===== config.mk =====
export PLATFORM = ihp-sg13g2
export DESIGN_NAME = mc_control_fsm
export DESIGN_NICKNAME = d
export VERILOG_FILES = /design/src/rtl/mc_ctrl_pkg.sv /design/src/rtl/mc_decode.sv /design/src/rtl/mc_control_fsm.sv
export SDC_FILE = /design/constraint.sdc
export NUM_CORES = 1
export LEC_CHECK = 0
export BUFFER_PORTS_ARGS = -buffer_cell sg13g2_buf_4
export CAP_MARGIN = 30
export CORE_MARGIN = 20
export CORE_UTILIZATION = 45
export DETAILED_ROUTE_END_ITERATION = 10
export PLACE_DENSITY = 0.71
export SETUP_SLACK_MARGIN = 0.5
export SYNTH_ARGS = -nofsm -noshare
export SYNTH_HDL_FRONTEND = slang
export SYNTH_SLANG_ARGS = --single-unit

===== constraint.sdc =====
create_clock -name clk -period 2.8 [get_ports clk]
set_input_delay 0.28 -clock clk [delete_from_list [all_inputs] [get_ports clk]]
set_output_delay 0.28 -clock clk [all_outputs]
set_load 0.1 [all_outputs]

===== src/rtl/mc_ctrl_pkg.sv =====
// Shared encodings for the multicycle RV32I control unit: FSM states,
// instruction classes, ALU operations, opcodes and datapath mux selects.
package mc_ctrl_pkg;

   typedef enum logic [2:0] {
      ST_FETCH  = 3'd0,
      ST_DECODE = 3'd1,
      ST_EXEC   = 3'd2,
      ST_MEM    = 3'd3,
      ST_WB     = 3'd4,
      ST_HALT   = 3'd5,
      ST_TRAP   = 3'd6
   } state_e;

   typedef enum logic [3:0] {
      CLS_R, CLS_IALU, CLS_LOAD, CLS_STORE, CLS_BRANCH,
      CLS_JAL, CLS_JALR, CLS_LUI, CLS_AUIPC, CLS_SYS, CLS_ILL
   } cls_e;

   // ALU operation codes (branch compares share the same field)
   localparam logic [3:0] ALU_ADD  = 4'b0000;
   localparam logic [3:0] ALU_SUB  = 4'b0001;
   localparam logic [3:0] ALU_AND  = 4'b0010;
   localparam logic [3:0] ALU_OR   = 4'b0011;
   localparam logic [3:0] ALU_SLL  = 4'b0100;
   localparam logic [3:0] ALU_SRL  = 4'b0101;
   localparam logic [3:0] ALU_SRA  = 4'b0110;
   localparam logic [3:0] ALU_SLT  = 4'b0111;
   localparam logic [3:0] ALU_BGE  = 4'b1000;
   localparam logic [3:0] ALU_SLTU = 4'b1001;
   localparam logic [3:0] ALU_BGEU = 4'b1010;
   localparam logic [3:0] ALU_BNE  = 4'b1011;
   localparam logic [3:0] ALU_BEQ  = 4'b1100;
   localparam logic [3:0] ALU_XOR  = 4'b1101;
   localparam logic [3:0] ALU_JALR = 4'b1110;

   // Major opcodes
   localparam logic [6:0] OPC_OP     = 7'b0110011;
   localparam logic [6:0] OPC_OPIMM  = 7'b0010011;
   localparam logic [6:0] OPC_LOAD   = 7'b0000011;
   localparam logic [6:0] OPC_STORE  = 7'b0100011;
   localparam logic [6:0] OPC_BRANCH = 7'b1100011;
   localparam logic [6:0] OPC_JAL    = 7'b1101111;
   localparam logic [6:0] OPC_JALR   = 7'b1100111;
   localparam logic [6:0] OPC_LUI    = 7'b0110111;
   localparam logic [6:0] OPC_AUIPC  = 7'b0010111;
   localparam logic [6:0] OPC_SYSTEM = 7'b1110011;

   // Datapath mux encodings
   localparam logic [1:0] PC_SRC_PC4  = 2'b00;
   localparam logic [1:0] PC_SRC_IMM  = 2'b01;
   localparam logic [1:0] PC_SRC_JALR = 2'b10;

   localparam logic [1:0] ALUB_RS2  = 2'b00;
   localparam logic [1:0] ALUB_IMM  = 2'b01;
   localparam logic [1:0] ALUB_FOUR = 2'b10;

   localparam logic [1:0] WB_ALU = 2'b00;
   localparam logic [1:0] WB_MEM = 2'b01;
   localparam logic [1:0] WB_PC4 = 2'b10;

   localparam logic [2:0] IMM_I     = 3'd0;
   localparam logic [2:0] IMM_S     = 3'd1;
   localparam logic [2:0] IMM_B     = 3'd2;
   localparam logic [2:0] IMM_U     = 3'd3;
   localparam logic [2:0] IMM_J     = 3'd4;
   localparam logic [2:0] IMM_SHAMT = 3'd5;

   // funct3 (+ the funct7 alternate bit) to ALU op for OP / OP-IMM
   function automatic logic [3:0] alu_fn(input logic [2:0] f3, input logic alt);
      logic [3:0] op;
      case (f3)
         3'b000:  op = alt ? ALU_SUB : ALU_ADD;
         3'b001:  op = ALU_SLL;
         3'b010:  op = ALU_SLT;
         3'b011:  op = ALU_SLTU;
         3'b100:  op = ALU_XOR;
         3'b101:  op = alt ? ALU_SRA : ALU_SRL;
         3'b110:  op = ALU_OR;
         default: op = ALU_AND;
      endcase
      return op;
   endfunction

endpackage


===== src/rtl/mc_decode.sv =====
// Combinational instruction decoder: classifies the instruction register and
// derives the ALU operation, immediate format and an illegal-encoding flag.
module mc_decode
   import mc_ctrl_pkg::*;
(
   input  logic [31:0] ir_i,
   output cls_e        cls_o,
   output logic [3:0]  alu_op_o,
   output logic [2:0]  imm_sel_o,
   output logic        illegal_o
);

   logic [6:0] opc;
   logic [2:0] f3;
   logic [6:0] f7;

   assign opc = ir_i[6:0];
   assign f3  = ir_i[14:12];
   assign f7  = ir_i[31:25];

   // Classify; anything not matched explicitly stays CLS_ILL
   always_comb begin
      cls_o     = CLS_ILL;
      alu_op_o  = ALU_ADD;
      imm_sel_o = IMM_I;
      case (opc)
         OPC_OP: begin
            if ((f7 == 7'b0000000) ||
                ((f7 == 7'b0100000) && ((f3 == 3'b000) || (f3 == 3'b101)))) begin
               cls_o    = CLS_R;
               alu_op_o = alu_fn(f3, f7[5]);
            end
         end
         OPC_OPIMM: begin
            if (f3 == 3'b001) begin
               if (f7 == 7'b0000000) begin
                  cls_o     = CLS_IALU;
                  alu_op_o  = ALU_SLL;
                  imm_sel_o = IMM_SHAMT;
               end
            end else if (f3 == 3'b101) begin
               if ((f7 == 7'b0000000) || (f7 == 7'b0100000)) begin
                  cls_o     = CLS_IALU;
                  alu_op_o  = alu_fn(f3, f7[5]);
                  imm_sel_o = IMM_SHAMT;
               end
            end else begin
               cls_o    = CLS_IALU;
               alu_op_o = alu_fn(f3, 1'b0);
            end
         end
         OPC_LOAD: begin
            if (f3 == 3'b010) cls_o = CLS_LOAD;
         end
         OPC_STORE: begin
            if (f3 == 3'b010) begin
               cls_o     = CLS_STORE;
               imm_sel_o = IMM_S;
            end
         end
         OPC_BRANCH: begin
            imm_sel_o = IMM_B;
            cls_o     = CLS_BRANCH;
            case (f3)
               3'b000:  alu_op_o = ALU_BEQ;
               3'b001:  alu_op_o = ALU_BNE;
               3'b100:  alu_op_o = ALU_SLT;
               3'b101:  alu_op_o = ALU_BGE;
               3'b110:  alu_op_o = ALU_SLTU;
               3'b111:  alu_op_o = ALU_BGEU;
               default: cls_o    = CLS_ILL;
            endcase
         end
         OPC_JAL: begin
            cls_o     = CLS_JAL;
            imm_sel_o = IMM_J;
         end
         OPC_JALR: begin
            if (f3 == 3'b000) begin
               cls_o    = CLS_JALR;
               alu_op_o = ALU_JALR;
            end
         end
         OPC_LUI: begin
            cls_o     = CLS_LUI;
            imm_sel_o = IMM_U;
         end
         OPC_AUIPC: begin
            cls_o     = CLS_AUIPC;
            imm_sel_o = IMM_U;
         end
         OPC_SYSTEM: begin
            // only ECALL and EBREAK; CSR accesses are not supported
            if ((ir_i == 32'h0000_0073) || (ir_i == 32'h0010_0073)) cls_o = CLS_SYS;
         end
         default: cls_o = CLS_ILL;
      endcase
   end

   assign illegal_o = (cls_o == CLS_ILL);

endmodule


===== src/rtl/mc_control_fsm.sv =====
// Multicycle RV32I control unit: FETCH/DECODE/EXEC/MEM/WB sequencing with
// memory wait states, ECALL/EBREAK halt, illegal-encoding trap and a
// retired-instruction counter. Outputs are decoded from state and IR only.
//
// Memory handshake: imem_re / dmem_re / dmem_we are requests held high for
// as long as the FSM sits in FETCH / MEM. A request completes in the cycle
// its ready input is 1; the FSM advances on that clock edge. imem_ready is
// ignored outside FETCH and dmem_ready outside MEM.
module mc_control_fsm
   import mc_ctrl_pkg::*;
#(
   parameter int XLEN    = 32,
   parameter int CNT_W   = 32,
   parameter bit WAIT_EN = 1'b1
) (
   input  logic             clk,
   input  logic             rstn,
   input  logic [31:0]      instr_i,
   input  logic             imem_ready,
   input  logic             dmem_ready,
   input  logic             br_taken_i,
   output logic             imem_re,
   output logic             ir_we,
   output logic             pc_we,
   output logic [1:0]       pc_src,
   output logic             alu_a_sel,
   output logic [1:0]       alu_b_sel,
   output logic [3:0]       alu_op,
   output logic [2:0]       imm_sel,
   output logic             reg_we,
   output logic [1:0]       wb_sel,
   output logic             dmem_re,
   output logic             dmem_we,
   output logic             halted,
   output logic             illegal,
   output logic [CNT_W-1:0] retired,
   output logic [2:0]       state_o,
   output logic [XLEN-1:0]  dbg_ir
);

   state_e           state_q, state_d;
   logic [31:0]      ir_q;
   logic [CNT_W-1:0] retired_q;
   logic             retire_s;

   cls_e             dec_cls;
   logic [3:0]       dec_alu_op;
   logic [2:0]       dec_imm_sel;
   logic             dec_illegal;

   logic             imem_rdy, dmem_rdy;
   logic             dp_a_sel;
   logic [1:0]       dp_b_sel;

   assign imem_rdy = WAIT_EN ? imem_ready : 1'b1;
   assign dmem_rdy = WAIT_EN ? dmem_ready : 1'b1;

   mc_decode u_dec (
      .ir_i      (ir_q),
      .cls_o     (dec_cls),
      .alu_op_o  (dec_alu_op),
      .imm_sel_o (dec_imm_sel),
      .illegal_o (dec_illegal)
   );

   // Operand selects kept stable through EXEC, MEM and WB of one instruction
   assign dp_a_sel = !((dec_cls == CLS_AUIPC) || (dec_cls == CLS_JAL));
   assign dp_b_sel = ((dec_cls == CLS_R) || (dec_cls == CLS_BRANCH)) ? ALUB_RS2 : ALUB_IMM;

   // State, instruction register and retired counter
   always_ff @(posedge clk or posedge rstn) begin
      if (rstn) begin
         state_q   <= ST_FETCH;
         ir_q      <= '0;
         retired_q <= '0;
      end else begin
         state_q <= state_d;
         if (ir_we)    ir_q      <= instr_i;
         if (retire_s) retired_q <= retired_q + CNT_W'(1);
      end
   end

   // Next-state and Moore control decode
   always_comb begin
      state_d   = state_q;
      retire_s  = 1'b0;
      imem_re   = 1'b0;
      ir_we     = 1'b0;
      pc_we     = 1'b0;
      pc_src    = PC_SRC_PC4;
      alu_a_sel = 1'b0;
      alu_b_sel = ALUB_RS2;
      alu_op    = ALU_ADD;
      imm_sel   = IMM_I;
      reg_we    = 1'b0;
      wb_sel    = WB_ALU;
      dmem_re   = 1'b0;
      dmem_we   = 1'b0;
      halted    = 1'b0;
      illegal   = 1'b0;
      case (state_q)
         ST_FETCH: begin
            imem_re = 1'b1;
            if (imem_rdy) begin
               ir_we   = 1'b1;
               pc_we   = 1'b1;
               pc_src  = PC_SRC_PC4;
               state_d = ST_DECODE;
            end
         end
         ST_DECODE: begin
            // precompute PC + B-immediate as a branch target
            alu_a_sel = 1'b0;
            alu_b_sel = ALUB_IMM;
            imm_sel   = IMM_B;
            if (dec_cls == CLS_SYS)  state_d = ST_HALT;
            else if (dec_illegal)    state_d = ST_TRAP;
            else                     state_d = ST_EXEC;
         end
         ST_EXEC: begin
            alu_a_sel = dp_a_sel;
            alu_b_sel = dp_b_sel;
            alu_op    = dec_alu_op;
            imm_sel   = dec_imm_sel;
            case (dec_cls)
               CLS_R, CLS_IALU, CLS_LUI, CLS_AUIPC: state_d = ST_WB;
               CLS_LOAD, CLS_STORE:                 state_d = ST_MEM;
               CLS_BRANCH: begin
                  pc_we    = br_taken_i;
                  pc_src   = PC_SRC_IMM;
                  state_d  = ST_FETCH;
                  retire_s = 1'b1;
               end
               CLS_JAL: begin
                  pc_we   = 1'b1;
                  pc_src  = PC_SRC_IMM;
                  state_d = ST_WB;
               end
               CLS_JALR: begin
                  pc_we   = 1'b1;
                  pc_src  = PC_SRC_JALR;
                  state_d = ST_WB;
               end
               default: state_d = ST_TRAP;
            endcase
         end
         ST_MEM: begin
            alu_a_sel = dp_a_sel;
            alu_b_sel = dp_b_sel;
            alu_op    = dec_alu_op;
            imm_sel   = dec_imm_sel;
            dmem_re   = (dec_cls == CLS_LOAD);
            dmem_we   = (dec_cls == CLS_STORE);
            if (dmem_rdy) begin
               if (dec_cls == CLS_STORE) begin
                  state_d  = ST_FETCH;
                  retire_s = 1'b1;
               end else begin
                  state_d = ST_WB;
               end
            end
         end
         ST_WB: begin
            alu_a_sel = dp_a_sel;
            alu_b_sel = dp_b_sel;
            alu_op    = dec_alu_op;
            imm_sel   = dec_imm_sel;
            reg_we    = 1'b1;
            if (dec_cls == CLS_LOAD)                                wb_sel = WB_MEM;
            else if ((dec_cls == CLS_JAL) || (dec_cls == CLS_JALR)) wb_sel = WB_PC4;
            else                                                    wb_sel = WB_ALU;
            state_d  = ST_FETCH;
            retire_s = 1'b1;
         end
         ST_HALT: halted  = 1'b1;
         ST_TRAP: illegal = 1'b1;
         default: state_d = ST_TRAP;
      endcase
   end

   assign retired = retired_q;
   assign state_o = state_q;
   assign dbg_ir  = XLEN'(ir_q);

endmodule


Word-level counts from Yosys, hierarchy flattened
Cells that the tools add are included.
{"block": "op_classes", "add_sub_neg": 1, "eq_ne": 38, "n_mux": 60, "bitwise_logic": 1, "reduce_logical": 22}
{"operator": "two-way mux 4 bit", "count": 15}
{"operator": "case mux 4 bit (10 select lines)", "count": 1}
{"operator": "adder 32 x 1 -> 32 bit (second input constant)", "count": 1}
{"operator": "== test 32 x 21 -> 1 bit (second input constant)", "count": 1}
{"operator": "== test 32 x 7 -> 1 bit (second input constant)", "count": 1}
{"operator": "two-way mux 3 bit", "count": 10}
{"operator": "== test 7 x 6 -> 1 bit (second input constant)", "count": 4}
{"operator": "== test 7 bit (second input constant)", "count": 4}
{"operator": "case mux 4 bit (7 select lines)", "count": 1}
{"operator": "case mux 4 bit (6 select lines)", "count": 1}
{"operator": "== test 3 bit (second input constant)", "count": 7}
{"operator": "case mux 4 bit (5 select lines)", "count": 1}
{"operator": "case mux 3 bit (6 select lines)", "count": 1}
{"operator": "== test 4 x 3 -> 1 bit (second input constant)", "count": 4}
{"operator": "case mux 4 bit (4 select lines)", "count": 1}
{"operator": "two-way mux 1 bit", "count": 15}
{"operator": "case mux 3 bit (5 select lines)", "count": 1}
{"operator": "== test 7 x 5 -> 1 bit (second input constant)", "count": 2}
{"operator": "== test 3 x 2 -> 1 bit (second input constant)", "count": 4}
{"operator": "== test 4 bit (second input constant)", "count": 3}
{"operator": "two-way mux 2 bit", "count": 6}
{"operator": "OR reduction 6 bit", "count": 2}
{"operator": "OR reduction 2 bit", "count": 5}
{"operator": "case mux 3 bit (3 select lines)", "count": 1}
{"operator": "other kinds (18)", "count": 30}
{"block": "totals", "ff_bits": 67, "input_bits": 37, "output_inout_bits": 89, "elab_cells": 125}

Longest topological paths before layout
Gate-level depths: netlist (run 1).
{"block": "depth", "depth_word": 11, "depth_mapped": 10, "depth_no_buf": 6}

Modules after synthesis
From an unflattened synthesis (run 1), not the netlist that was laid out.
{"block": "unflattened", "cells_unflattened": 409, "hier_area_um2": 6988.9}
{"mod": "mc_control_fsm", "n_inst": 1, "cells_per_inst": 287, "area_each_um2": 5773.4, "seq_area_each_um2": 3282.2}
{"mod": "mc_decode", "n_inst": 1, "cells_per_inst": 122, "area_each_um2": 1215.5, "seq_area_each_um2": 0.0}

Least setup slack after synthesis (run 1)
No wires, ideal clock.
{"block": "synth_path", "kind": "reg-to-output", "from": "register state_q[0], in the netlist state_o[0]", "to": "output port pc_we", "t_arrival_ns": 2.635, "t_required_ns": 2.520, "setup_slack_ns": -0.115, "path_stages_with_launch": 8, "n_path_buf": 4, "path_cell_list": "dfrbpq_1 buf_1 buf_1 nor3_1 nand2_1 buf_1 buf_1 o21ai_1"}
{"block": "synth_via", "elab_chain_cells": 2, "word_cells_on_any_way": 3, "classes_between": "eq/ne (1); mux (1); reduce/logical (1)"}
{"element": "start: declaration", "line_no": "mc_control_fsm.sv:41", "rtl": "state_e state_q, state_d;"}
{"element": "start signal: assignment", "line_no": "mc_control_fsm.sv:77", "rtl": "state_q <= state_d;"}
{"element": "== test 3 x 2 -> 1 bit or logical NOT 3 bit (tied branches)", "line_no": "mc_control_fsm.sv:101", "rtl": "case (state_q)"}
{"element": "case mux 1 bit (2 select lines) (*)", "line_no": "mc_control_fsm.sv:101"}
{"element": "end: declaration", "line_no": "mc_control_fsm.sv:24", "rtl": "output logic pc_we,"}
Mark *: on every way between the ends. The rest lies on a longest branch, timed or not.

Worst setup path after layout (run 1)
{"block": "layout_path", "from": "register ir_q[4], in the netlist dbg_ir[4]", "to": "output port alu_op[3]"}
{"block": "layout_via", "elab_chain_cells": 3, "word_cells_on_any_way": 6, "classes_between": "eq/ne (4); mux (2)"}
{"element": "start: declaration", "line_no": "mc_control_fsm.sv:42", "rtl": "logic [31:0] ir_q;"}
{"element": "start signal: assignment", "line_no": "mc_control_fsm.sv:78", "rtl": "if (ir_we) ir_q <= instr_i;"}
{"element": "== test 7 bit (tied with other cells)", "line_no": "mc_decode.sv:26", "rtl": "case (opc)"}
{"element": "case mux 4 bit (4 select lines) (*)", "line_no": "mc_decode.sv:26"}
{"element": "two-way mux 4 bit (*)", "line_no": "mc_control_fsm.sv:101"}
{"element": "end: declaration", "line_no": "mc_control_fsm.sv:28", "rtl": "output logic [3:0] alu_op,"}
Marks and branches as above.

==> impl_metrics.py, run 1 <==
metrics = {
    "global_route": {
        "grt_overflow": 0,
        "use_metal2": 0.198,
        "grt_max_degree": 17,
        "gr-usage-metal4": 0,
        "track_usage": 0.0792,
        "grt_pass1_vias": 3770,
        "grt_pass1_wl_um": 25400,
        "busiest_layer": "Metal2",
        "antenna_found_initial": 0,
        "use_metal3": 0.127,
    },
    "logic_synthesis": {
        "synth_area_per_cell_um2": 16.8,
        "seq_area_frac_synth": 0.453,
        "yosys.area_share.xor_xnor": 0.0681,
        "yosysUniqueCellTypes": 34,
        "yosys.area_share.simple": 0.242,
        "synth.area.top_cells": "dfrbpq_1 45%, mux2_1 8.8%, xnor2_1 6.0%, nand3_1 3.8%, nand4_1 3.5%",
        "syn-cell-area_um2": 7250,
        "synth_compound_area_frac": 0.0810,
        "synth.mux.area_fraction": 0.0876,
        "ys_seq_elements": 67,
        "yosysTopAreaCellShare": 0.453,
        "yosysWarnings": 1,
        "synth_cells": 432,
        "synth_fp_nets": 469,
        "synth_comb_area_leader": "simple AND/OR/NAND/NOR gates",
        "synth_largest_area_cell": "dfrbpq_1",
    },
    "route": {
        "wire_per_inst_um": 27.6,
        "ant_nets": 0,
        "drc": 0,
        "num_vias": 3674,
        "vias_per_cell": 6.11,
        "dr.first_iter.drc_count": 152,
        "first_pass_iters": 4,
        "drt_wl_total_um": 16600,
    },
    "timing": {
        "slew_violations": 0,
        "fin_hold_ws_ns": 0.140,
        "fin_crit_sh": 0.786,
        "min_period_ns": 2.20,
        "finalSetupTns_ns": 0,
        "relSlewSlack": 0.865,
        "hold_violations": 0,
        "drv_fanout": 1,
        "setup_violations": 0,
        "worst_slew_pin_slew_ns": 0.338,
        "fin_worst_skew_ns": 0.00336,
        "fmax_ghz": 0.455,
        "rsz0062_at_grt": "true",
        "final.setup.worst_slack_ns": 0.600,
    },
    "floorplan": {
        "floorplan.initialDensity": 0.473,
        "die_h_um": 167,
        "ios": 126,
        "dieArea_um2": 27900,
        "core_area_um2": 15300,
        "die_w_um": 167,
        "taps": 0,
        "fp-row-count": 32,
    },
    "setup_path": {
        "path_common_cell": "a221oi_1",
        "cp_cell_sequence": "buf_2 -> nand2b_2 -> or3_1 -> a221oi_1 -> and4_2 -> nand2_2 -> a221oi_1 -> buf_8",
        "critPathKind": "reg2out",
        "cp_max_fo": 8,
        "slowest_stage": "and4_2",
        "critical_path_arrival_ns": 1.92,
        "r2r_cells": 11,
        "cp.required_ns": 2.52,
        "setup.worst_path.start_class": "register",
        "crit_path_end_kind": "primary output",
        "max_stage_delay_ns": 0.31,
    },
    "cts": {
        "htreeDepth": 4,
        "clk_pin_slew_worst_paths_ns": 0.03,
        "cts_sinks": 67,
        "cts_hold_buffers": 0,
        "clock_latency_ns": 0.33,
        "tritoncts.num_buffers": 17,
        "cts-root-buf": "buf_4",
        "cts_tree": "built",
        "clockBufferDepth": 2,
    },
    "cells_and_area": {
        "drive_above_1_share": 0.285,
        "nets": 627,
        "layout_common_cells": "125 x buf_4, 65 x dfrbpq_1, 41 x buf_1, 35 x mux2_1, 31 x nor2_1",
        "synthToLayoutAreaGrowth_pct": 32.3,
        "n_fill_cell": 807,
        "final_area_um2": 9590,
        "antenna_cells": 0,
        "final_common_cell": "buf_4",
    },
    "placement": {
        "dp_hpwl_um": 13400,
        "post_dp_cell_area_um2": 8960,
        "place_congestion": 0.556,
        "portBuffers": 124,
        "dp_slack_ns": 0.787,
    },
    "status": {
        "outcome": "finished, violations left",
        "violations": "max-fanout violations",
    },
    "pwr": {
        "p_leak_uw": 0.427,
        "irDropWorstVdd_mv": 6.57,
        "p_per_area_nw_per_um2": 559,
    },
    "min_path": {
        "min_delay_path_depth": 2,
        "hp-class": "in2reg",
    },
    "flow_run": {
        "drv_cap": 0,
    },
}
## worst paths after layout
check	to	slack (ns)	startpoint
setup / recovery	alu_op[3]	0.60	dbg_ir[4]
hold reg to reg	retired[31]	0.28	retired[31]
min in group asynchronous	dbg_ir[15]	0.30	rstn
setup reg to reg	retired[7]	0.88	dbg_ir[3]
max in group asynchronous	dbg_ir[31]	1.95	rstn
hold / removal	dbg_ir[25]	0.14	instr_i[25]
## state kept, by name, summed over array words and instances (netlist names)
signal	cells
dbg_ir	32
state_o	3
retired	32
## routing by layer
layer	part of all wire	wire, um
Metal3	0.45	7440
Metal4	0.018	298
Metal5	0	0
Metal2	0.53	8840
## power by group
group | total [uW] | internal [uW] | switching, uW
clock | 713 | 443 | 269
combinational | 2770 | 853 | 1910
sequential | 1880 | 1690 | 191
## stage by stage
step	util	std cells	power, uW
floorplan	-	432	3990
global placement	0.585	558	4580
detailed placement	0.585	558	4610
CTS	0.617	590	5350
global route	0.626	601	5590
finish	0.626	601	5360
## kinds of logic (layout without fill, tap and decap cells)
| logic type | count (synthesis) | after routing |
|---|---|---|
| flip-flops | 67 | 67 |
| XOR/XNOR | 34 | 34 |
| AO/OA/AOI/OAI | 54 | 54 |
| AND/OR/NAND/NOR | 186 | 186 |
| other | 1 | 1 |
| multiplexers | 35 | 35 |
| buffers and inverters | 55 | 224 |
## worst max-delay path, delay by kind of cell (launching register included)
family	cells	cell delay, ns
buffers and inverters	2	0.29
flip-flops	1	0.22
AND/OR/NAND/NOR	4	0.65
AO/OA/AOI/OAI	2	0.43
## cells in the mapped netlist, drive strengths merged
library cell / count
a21o: 6
a21oi: 16
a221oi: 11
a22oi: 9
and2: 13
and3: 5
and4: 3
buf: 37
dfrbpq: 67
inv: 18
mux2: 35
nand2: 26
nand2b: 13
nand3: 30
nand3b: 2
nand4: 23
nor2: 32
nor2b: 7
nor3: 14
nor4: 11
o21ai: 12
or2: 1
or3: 4
or4: 2
tielo: 1
xnor2: 30
xor2: 4
## layout make-up
type	instances	area [um^2]	share of cell area
clock buffers	17	392	0.0408
clock inverters	13	70.8	0.00738
inverters	18	99.8	0.0104
multi-input cells	309	3510	0.366
flip-flops and latches	67	3290	0.342
tie cells	1	7.26	0.000756
repair buffers	176	2230	0.232
## repair_timing
action                                  4_1_cts  5_1_grt
pin swaps                                     1        7
setup buffers                                 2       11
resized for setup                             4       17
gates cloned                                  0        0
endpoints found under the setup margin        6       10
No activity file was read; power rests on OpenSTA's default activity.
==> inputs of run 2 (changes only) <==
--- a/config.mk
+++ b/config.mk
@@ -5,6 +5,7 @@
 export SDC_FILE = /design/constraint.sdc
 export NUM_CORES = 1
 export LEC_CHECK = 0
+export ABC_AREA = 1
 export BUFFER_PORTS_ARGS = -buffer_cell sg13g2_buf_4
 export CAP_MARGIN = 30
 export CORE_MARGIN = 20
==> constraint.sdc (replaced) <==
create_clock -name clk -period 2.2 [get_ports clk]
set_input_delay 0.22 -clock clk [delete_from_list [all_inputs] [get_ports clk]]
set_output_delay 0.22 -clock clk [all_outputs]
set_load 0.1 [all_outputs]
==> impl_metrics.py, run 2 <==
metrics = {
    "cts": {
        "clk_pin_slew_worst_paths_ns": 0.03,
        "cts_sinks": 67,
        "htreeDepth": 4,
        "clockBufferDepth": 2,
        "cts-root-buf": "buf_4",
        "cts_hold_buffers": 0,
        "cts_tree": "built",
        "clock_latency_ns": 0.33,
        "tritoncts.num_buffers": 17,
    },
    "pwr": {
        "irDropWorstVdd_mv": 11.1,
        "swShare": 0.150,
        "seqPwrFrac": 0.619,
        "p_per_area_nw_per_um2": 261,
        "p_leak_uw": 0.366,
        "intPower_uw": 2200,
        "power_frac_clock": 0.358,
        "p_comb_frac": 0.022,
        "finalPower_uw": 2590,
        "p_switching_uw": 388,
    },
    "cells_and_area": {
        "nets": 692,
        "final_area_um2": 9920,
        "n_fill_cell": 692,
        "final_common_cell": "buf_4",
        "layout_common_cells": "116 x buf_4, 73 x buf_1, 54 x dfrbpq_1, 52 x inv_1, 50 x nor2_1",
        "drive_above_1_share": 0.378,
        "antenna_cells": 0,
        "synthToLayoutAreaGrowth_pct": 45.4,
    },
    "min_path": {
        "min_to": "dbg_ir[28]",
        "min_delay_path_depth": 3,
        "hp-start": "instr_i[28]",
        "hp-class": "in2reg",
    },
    "route": {
        "drc": 0,
        "dr.first_iter.drc_count": 150,
        "ant_nets": 0,
        "drt_wl_total_um": 16300,
        "num_vias": 3613,
        "wire_per_inst_um": 24.4,
        "first_pass_iters": 4,
        "vias_per_cell": 5.42,
    },
    "setup_path": {
        "path_common_cell": "nand2_2",
        "cp_max_fo": 5,
        "setup.worst_path.start_class": "register",
        "r2r_cells": 13,
        "critPathKind": "reg2out",
        "path_depth": 10,
        "max_stage_delay_ns": 0.20,
        "slowest_stage": "dfrbpq_2",
        "critical_path_arrival_ns": 1.47,
        "cp.required_ns": 1.98,
        "r2r-end": "retired[31]",
        "critical_path_buf_inv_count": 2,
        "path_delay_family": "simple AND/OR/NAND/NOR gates",
        "r2r_slack_ns": 0.59,
        "timing.rr.start": "dbg_ir[5]",
        "crit_path_end_kind": "primary output",
        "cp_cell_sequence": "nand2_2 -> nor3_2 -> buf_2 -> a21oi_1 -> nand4_1 -> nand2_1 -> nor2_2 -> nand2_2 -> nor2b_2 -> buf_8",
    },
    "global_route": {
        "grt_pass1_vias": 3677,
        "grt_pass1_wl_um": 24500,
        "antenna_found_initial": 0,
        "grt_overflow": 0,
        "grt_max_degree": 17,
        "track_usage": 0.0820,
    },
    "placement": {
        "place_congestion": 0.533,
        "post_dp_cell_area_um2": 8730,
        "portBuffers": 124,
        "dp_hpwl_um": 12600,
    },
    "floorplan": {
        "die_h_um": 163,
        "ios": 126,
        "taps": 0,
        "dieArea_um2": 26600,
        "die_w_um": 163,
        "fp-row-count": 31,
        "core_area_um2": 14400,
        "floorplan.initialDensity": 0.474,
    },
    "status": {
        "violations": "max-fanout violations",
        "outcome": "finished, violations left",
    },
    "timing": {
        "fin_crit_sh": 0.768,
        "slew_violations": 0,
        "drv_fanout": 1,
        "rsz0062_at_grt": "true",
        "finalSetupTns_ns": 0,
        "worst_slew_pin_slew_ns": 0.248,
        "relSlewSlack": 0.901,
        "fmax_ghz": 0.592,
        "hold_violations": 0,
        "fin_worst_skew_ns": 0.00578,
        "min_period_ns": 1.69,
        "setup_violations": 0,
        "fin_hold_ws_ns": 0.0627,
    },
    "logic_synthesis": {
        "yosysWarnings": 1,
        "synth.area.top_cells": "dfrbpq_1 48%, nand2_1 7.1%, nor2_1 6.8%, mux2_1 5.3%, xnor2_1 4.9%",
        "synth_cells": 443,
        "synthFlopType": "dfrbpq_1",
        "yosysUniqueCellTypes": 31,
        "synth_largest_area_cell": "dfrbpq_1",
        "seq_area_frac_synth": 0.481,
        "synth_area_per_cell_um2": 15.4,
        "ys_seq_elements": 67,
        "syn-cell-area_um2": 6820,
        "synthTopCellsByCount": "67 x dfrbpq_1, 67 x nand2_1, 64 x nor2_1",
        "yosysTopAreaCellShare": 0.481,
        "synth_fp_nets": 480,
    },
    "flow_run": {
        "drv_cap": 0,
    },
}
[run 2: changes by cell type in the layout (fill, tap and decap cells not counted), sizes merged, moves of 9 or more]
cell    previous run  this run
mux2              35        21
nand3             30        21
inv               31        71
nand2             26        74
a21oi             16        29
a221oi            11         2
nand4             23         6
and2              13         1
buf              193       221
nand2b            13         0
nor2              32        71
[run 2: what timing repair did]
item	in CTS	in global routing
pin swaps	13	38
resized for setup	27	35
setup buffers	19	42
endpoints found under the setup margin	18	19
[run 2: how the worst max path moves through the flow]
stage	from	end
floorplan	state_o[2]	retired[31]
global placement	dbg_ir[2]	retired[31]
detailed placement	dbg_ir[6]	retired[31]
CTS	dbg_ir[27]	wb_sel[0]
global route	dbg_ir[14]	wb_sel[0]
finish	dbg_ir[0]	dmem_re
[run 2: layout make-up]
type | instances | area [um^2] | area share
sequential | 67 | 3310 | 0.333
clock inverter | 13 | 70.8 | 0.00714
inverter | 58 | 406 | 0.0410
tie | 1 | 7.26 | 0.000732
multi-input combinational | 306 | 3220 | 0.324
clock buffer | 17 | 392 | 0.0395
timing repair buffer | 204 | 2520 | 0.254
[run 2: logic make-up after synthesis]
kind of cell,Yosys count,synth area share
AOI/OAI and AO/OA,48,0.0657
DFF,67,0.481
muxes,21,0.0561
other,1,0.00106
and+or+nand+nor,210,0.260
xor gates and xnor gates,27,0.0575
buffers and inverters,69,0.0787
[run 2: metrics by stage]
step / utilization / worst slack, ns / cells
floorplan: - / 0.107 / 443
global placement: 0.606 / 0.505 / 575
detailed placement: 0.606 / 0.392 / 575
CTS: 0.658 / 0.489 / 624
global route: 0.689 / 0.390 / 666
finish: 0.689 / 0.510 / 666
[run 2: tightest hold or removal path: cells and delay by family]
| kind | cells | cell delay (ns) |
|---|---|---|
| AO/OA/AOI/OAI | 1 | 0.03 |
| buffers and inverters | 1 | 0.06 |
| AND/OR/NAND/NOR | 1 | 0.05 |
[run 2: power groups by stage]
stage / clock [uW] / combinational, uW / sequential, uW
finish: 927 / 58.0 / 1600
global route: 995 / 62.7 / 1600
CTS: 941 / 58.8 / 1600
detailed placement: 0 / 58.6 / 1620
global placement: 0 / 57.7 / 1620
floorplan: 0 / 15.1 / 1620
[run 2: per-layer routing]
| layer | global-route usage | vias to the layer above | wire length [um] |
|---|---|---|---|
| Metal3 | 0.124 | 94 | 6660 |
| Metal5 | 0 | - | 0 |
| Metal1 | - | 1911 | - |
| Metal4 | 0 | 0 | 461 |
| Metal2 | 0.216 | 1608 | 9150 |
==> inputs of run 3 (changes only) <==
==> constraint.sdc (replaced) <==
create_clock -name clk -period 1.75 [get_ports clk]
set_input_delay 0.175 -clock clk [delete_from_list [all_inputs] [get_ports clk]]
set_output_delay 0.175 -clock clk [all_outputs]
set_load 0.1 [all_outputs]
==> impl_metrics.py, run 3 (same netlist as run 2, synthesis figures left out) <==
metrics = {
    "status": {
        "outcome": "finished, violations left",
        "violations": "max-fanout violations",
    },
    "setup_path": {
        "cp.required_ns": 1.57,
        "timing.rr.start": "dbg_ir[14]",
        "critical_path_arrival_ns": 1.51,
        "crit_path_end_kind": "primary output",
        "setup.worst_path.start_class": "register",
        "r2r_slack_ns": 0.13,
        "r2r-end": "retired[31]",
        "critPathKind": "reg2out",
        "r2r_cells": 14,
        "cp_cell_sequence": "buf_1 -> nor2_2 -> nand2_2 -> buf_1 -> nor2_1 -> nand2_1 -> nand3_1 -> nor2_1 -> nand2_1 -> nor2_2 -> nand2_2 -> nor2b_2 -> buf_8",
        "path_depth": 13,
        "path_delay_family": "simple AND/OR/NAND/NOR gates",
        "max_stage_delay_ns": 0.20,
        "crit_start": "dbg_ir[14]",
        "critical_path_buf_inv_count": 3,
        "slowest_stage": "dfrbpq_2",
        "cp_max_fo": 4,
    },
    "cells_and_area": {
        "final_common_cell": "buf_4",
        "antenna_cells": 0,
        "n_fill_cell": 594,
        "drive_above_1_share": 0.451,
        "post-route-util": 0.760,
        "nets": 753,
        "synthToLayoutAreaGrowth_pct": 60.5,
        "layout_common_cells": "107 x buf_4, 104 x buf_1, 50 x dfrbpq_1, 48 x inv_1, 46 x nand2_2",
    },
    "cts": {
        "htreeDepth": 4,
        "cts_tree": "built",
        "clock_latency_ns": 0.33,
        "tritoncts.num_buffers": 17,
        "cts-root-buf": "buf_4",
        "cts_sinks": 67,
        "clockBufferDepth": 2,
        "clk_pin_slew_worst_paths_ns": 0.03,
    },
    "route": {
        "num_vias": 3928,
        "ant_nets": 0,
        "dr.first_iter.drc_count": 186,
        "drc": 0,
        "drt_wl_total_um": 17700,
        "first_pass_iters": 4,
        "wire_per_inst_um": 24.3,
        "vias_per_cell": 5.39,
    },
    "global_route": {
        "use_metal2": 0.229,
        "grt_pass1_vias": 3782,
        "gr-usage-metal4": 0.00207,
        "grt_pass1_wl_um": 26000,
        "track_usage": 0.0870,
        "busiest_layer": "Metal2",
        "grt_max_degree": 17,
        "use_metal3": 0.129,
        "grt_overflow": 0,
        "antenna_found_initial": 0,
    },
    "min_path": {
        "hp-class": "in2reg",
        "min_delay_path_depth": 3,
        "min_to": "dbg_ir[28]",
        "hp-start": "instr_i[28]",
    },
    "timing": {
        "fin_crit_sh": 0.964,
        "rsz0062_at_grt": "true",
        "worst_slew_pin_slew_ns": 0.281,
        "hold_violations": 0,
        "drv_fanout": 1,
        "relSlewSlack": 0.888,
        "fmax_ghz": 0.593,
        "min_period_ns": 1.69,
        "slew_violations": 0,
        "fin_worst_skew_ns": 0.00665,
        "final.setup.worst_slack_ns": 0.0637,
        "setup_violations": 0,
    },
    "floorplan": {
        "floorplan.initialDensity": 0.474,
        "die_w_um": 163,
        "taps": 0,
        "ios": 126,
        "dieArea_um2": 26600,
        "die_h_um": 163,
        "fp-row-count": 31,
        "core_area_um2": 14400,
    },
    "pwr": {
        "finalPower_uw": 3280,
        "p_leak_uw": 0.327,
        "irDropWorstVdd_mv": 3.89,
        "p_per_area_nw_per_um2": 300,
    },
    "flow_run": {
        "drv_cap": 0,
    },
    "placement": {
        "portBuffers": 124,
        "dp_slack_ns": 0.145,
        "dp_hpwl_um": 12700,
        "place_congestion": 0.542,
    },
}
run 3: per-layer routing:
metal   wire (um)  vias to the layer above
Metal1          -                     2044
Metal2       9710                     1727
Metal3       7180                      151
Metal4        820                        6
Metal5         29                        -
run 3: where the power goes:
part           total, uW  switching, uW  internal [uW]
clock               1180            460            723
sequential          2010              0           2010
combinational       84.4           35.1           49.2
total               3280            495           2790
run 3: final cells by class:
| type | count | area, um^2 | share of cell area |
|---|---|---|---|
| inverters | 58 | 421 | 0.0385 |
| multi-input cells | 306 | 3390 | 0.309 |
| flip-flops and latches | 67 | 3310 | 0.303 |
| tie cells | 1 | 7.26 | 0.000663 |
| repair buffers | 265 | 3340 | 0.305 |
| clock buffers | 19 | 406 | 0.0371 |
| clock inverters | 13 | 70.8 | 0.00646 |
run 3: what timing repair did:
| action | in CTS | in global routing |
|---|---|---|
| hold endpoints to repair | 0 | 7 |
| resized for setup | 90 | 28 |
| setup buffers | 71 | 39 |
| endpoints found under the setup margin | 51 | 63 |
| pin swaps | 52 | 32 |
| hold buffers | 0 | 7 |
run 3: metrics by stage:
step / instances / TNS [ns] / hold WS [ns] / instance area (um^2)
after floorplan: 443 / -0.831 / 0.277 / 7240
after global placement: 580 / 0 / 0.281 / 8870
after detailed placement: 580 / 0 / 0.287 / 8870
after CTS: 683 / 0 / 0.00296 / 10400
after global routing: 729 / -0.129 / 0.00193 / 10900
final: 729 / 0 / 0.0162 / 10900
run 3: worst reg2reg max path, stage delays in order, from the launching register on:
cell      delay, ns
dfrbpq_2       0.20
buf_1          0.08
nor2_2         0.09
nand2_2        0.11
buf_1          0.10
nor2_1         0.11
nand4_1        0.16
nand2_2        0.10
nand2_2        0.09
inv_4          0.03
nand3_1        0.08
buf_4          0.11
nor2_2         0.06
nand3_1        0.09
xnor2_1        0.10
run 3: worst max-delay path by stage:
stage | to | slack [ns]
finish | dmem_re | 0.06
global route | dmem_re | -0.04
CTS | alu_op[1] | 0.11
detailed placement | retired[31] | 0.15
global placement | state_o[1] | 0.19
floorplan | pc_we | -0.16
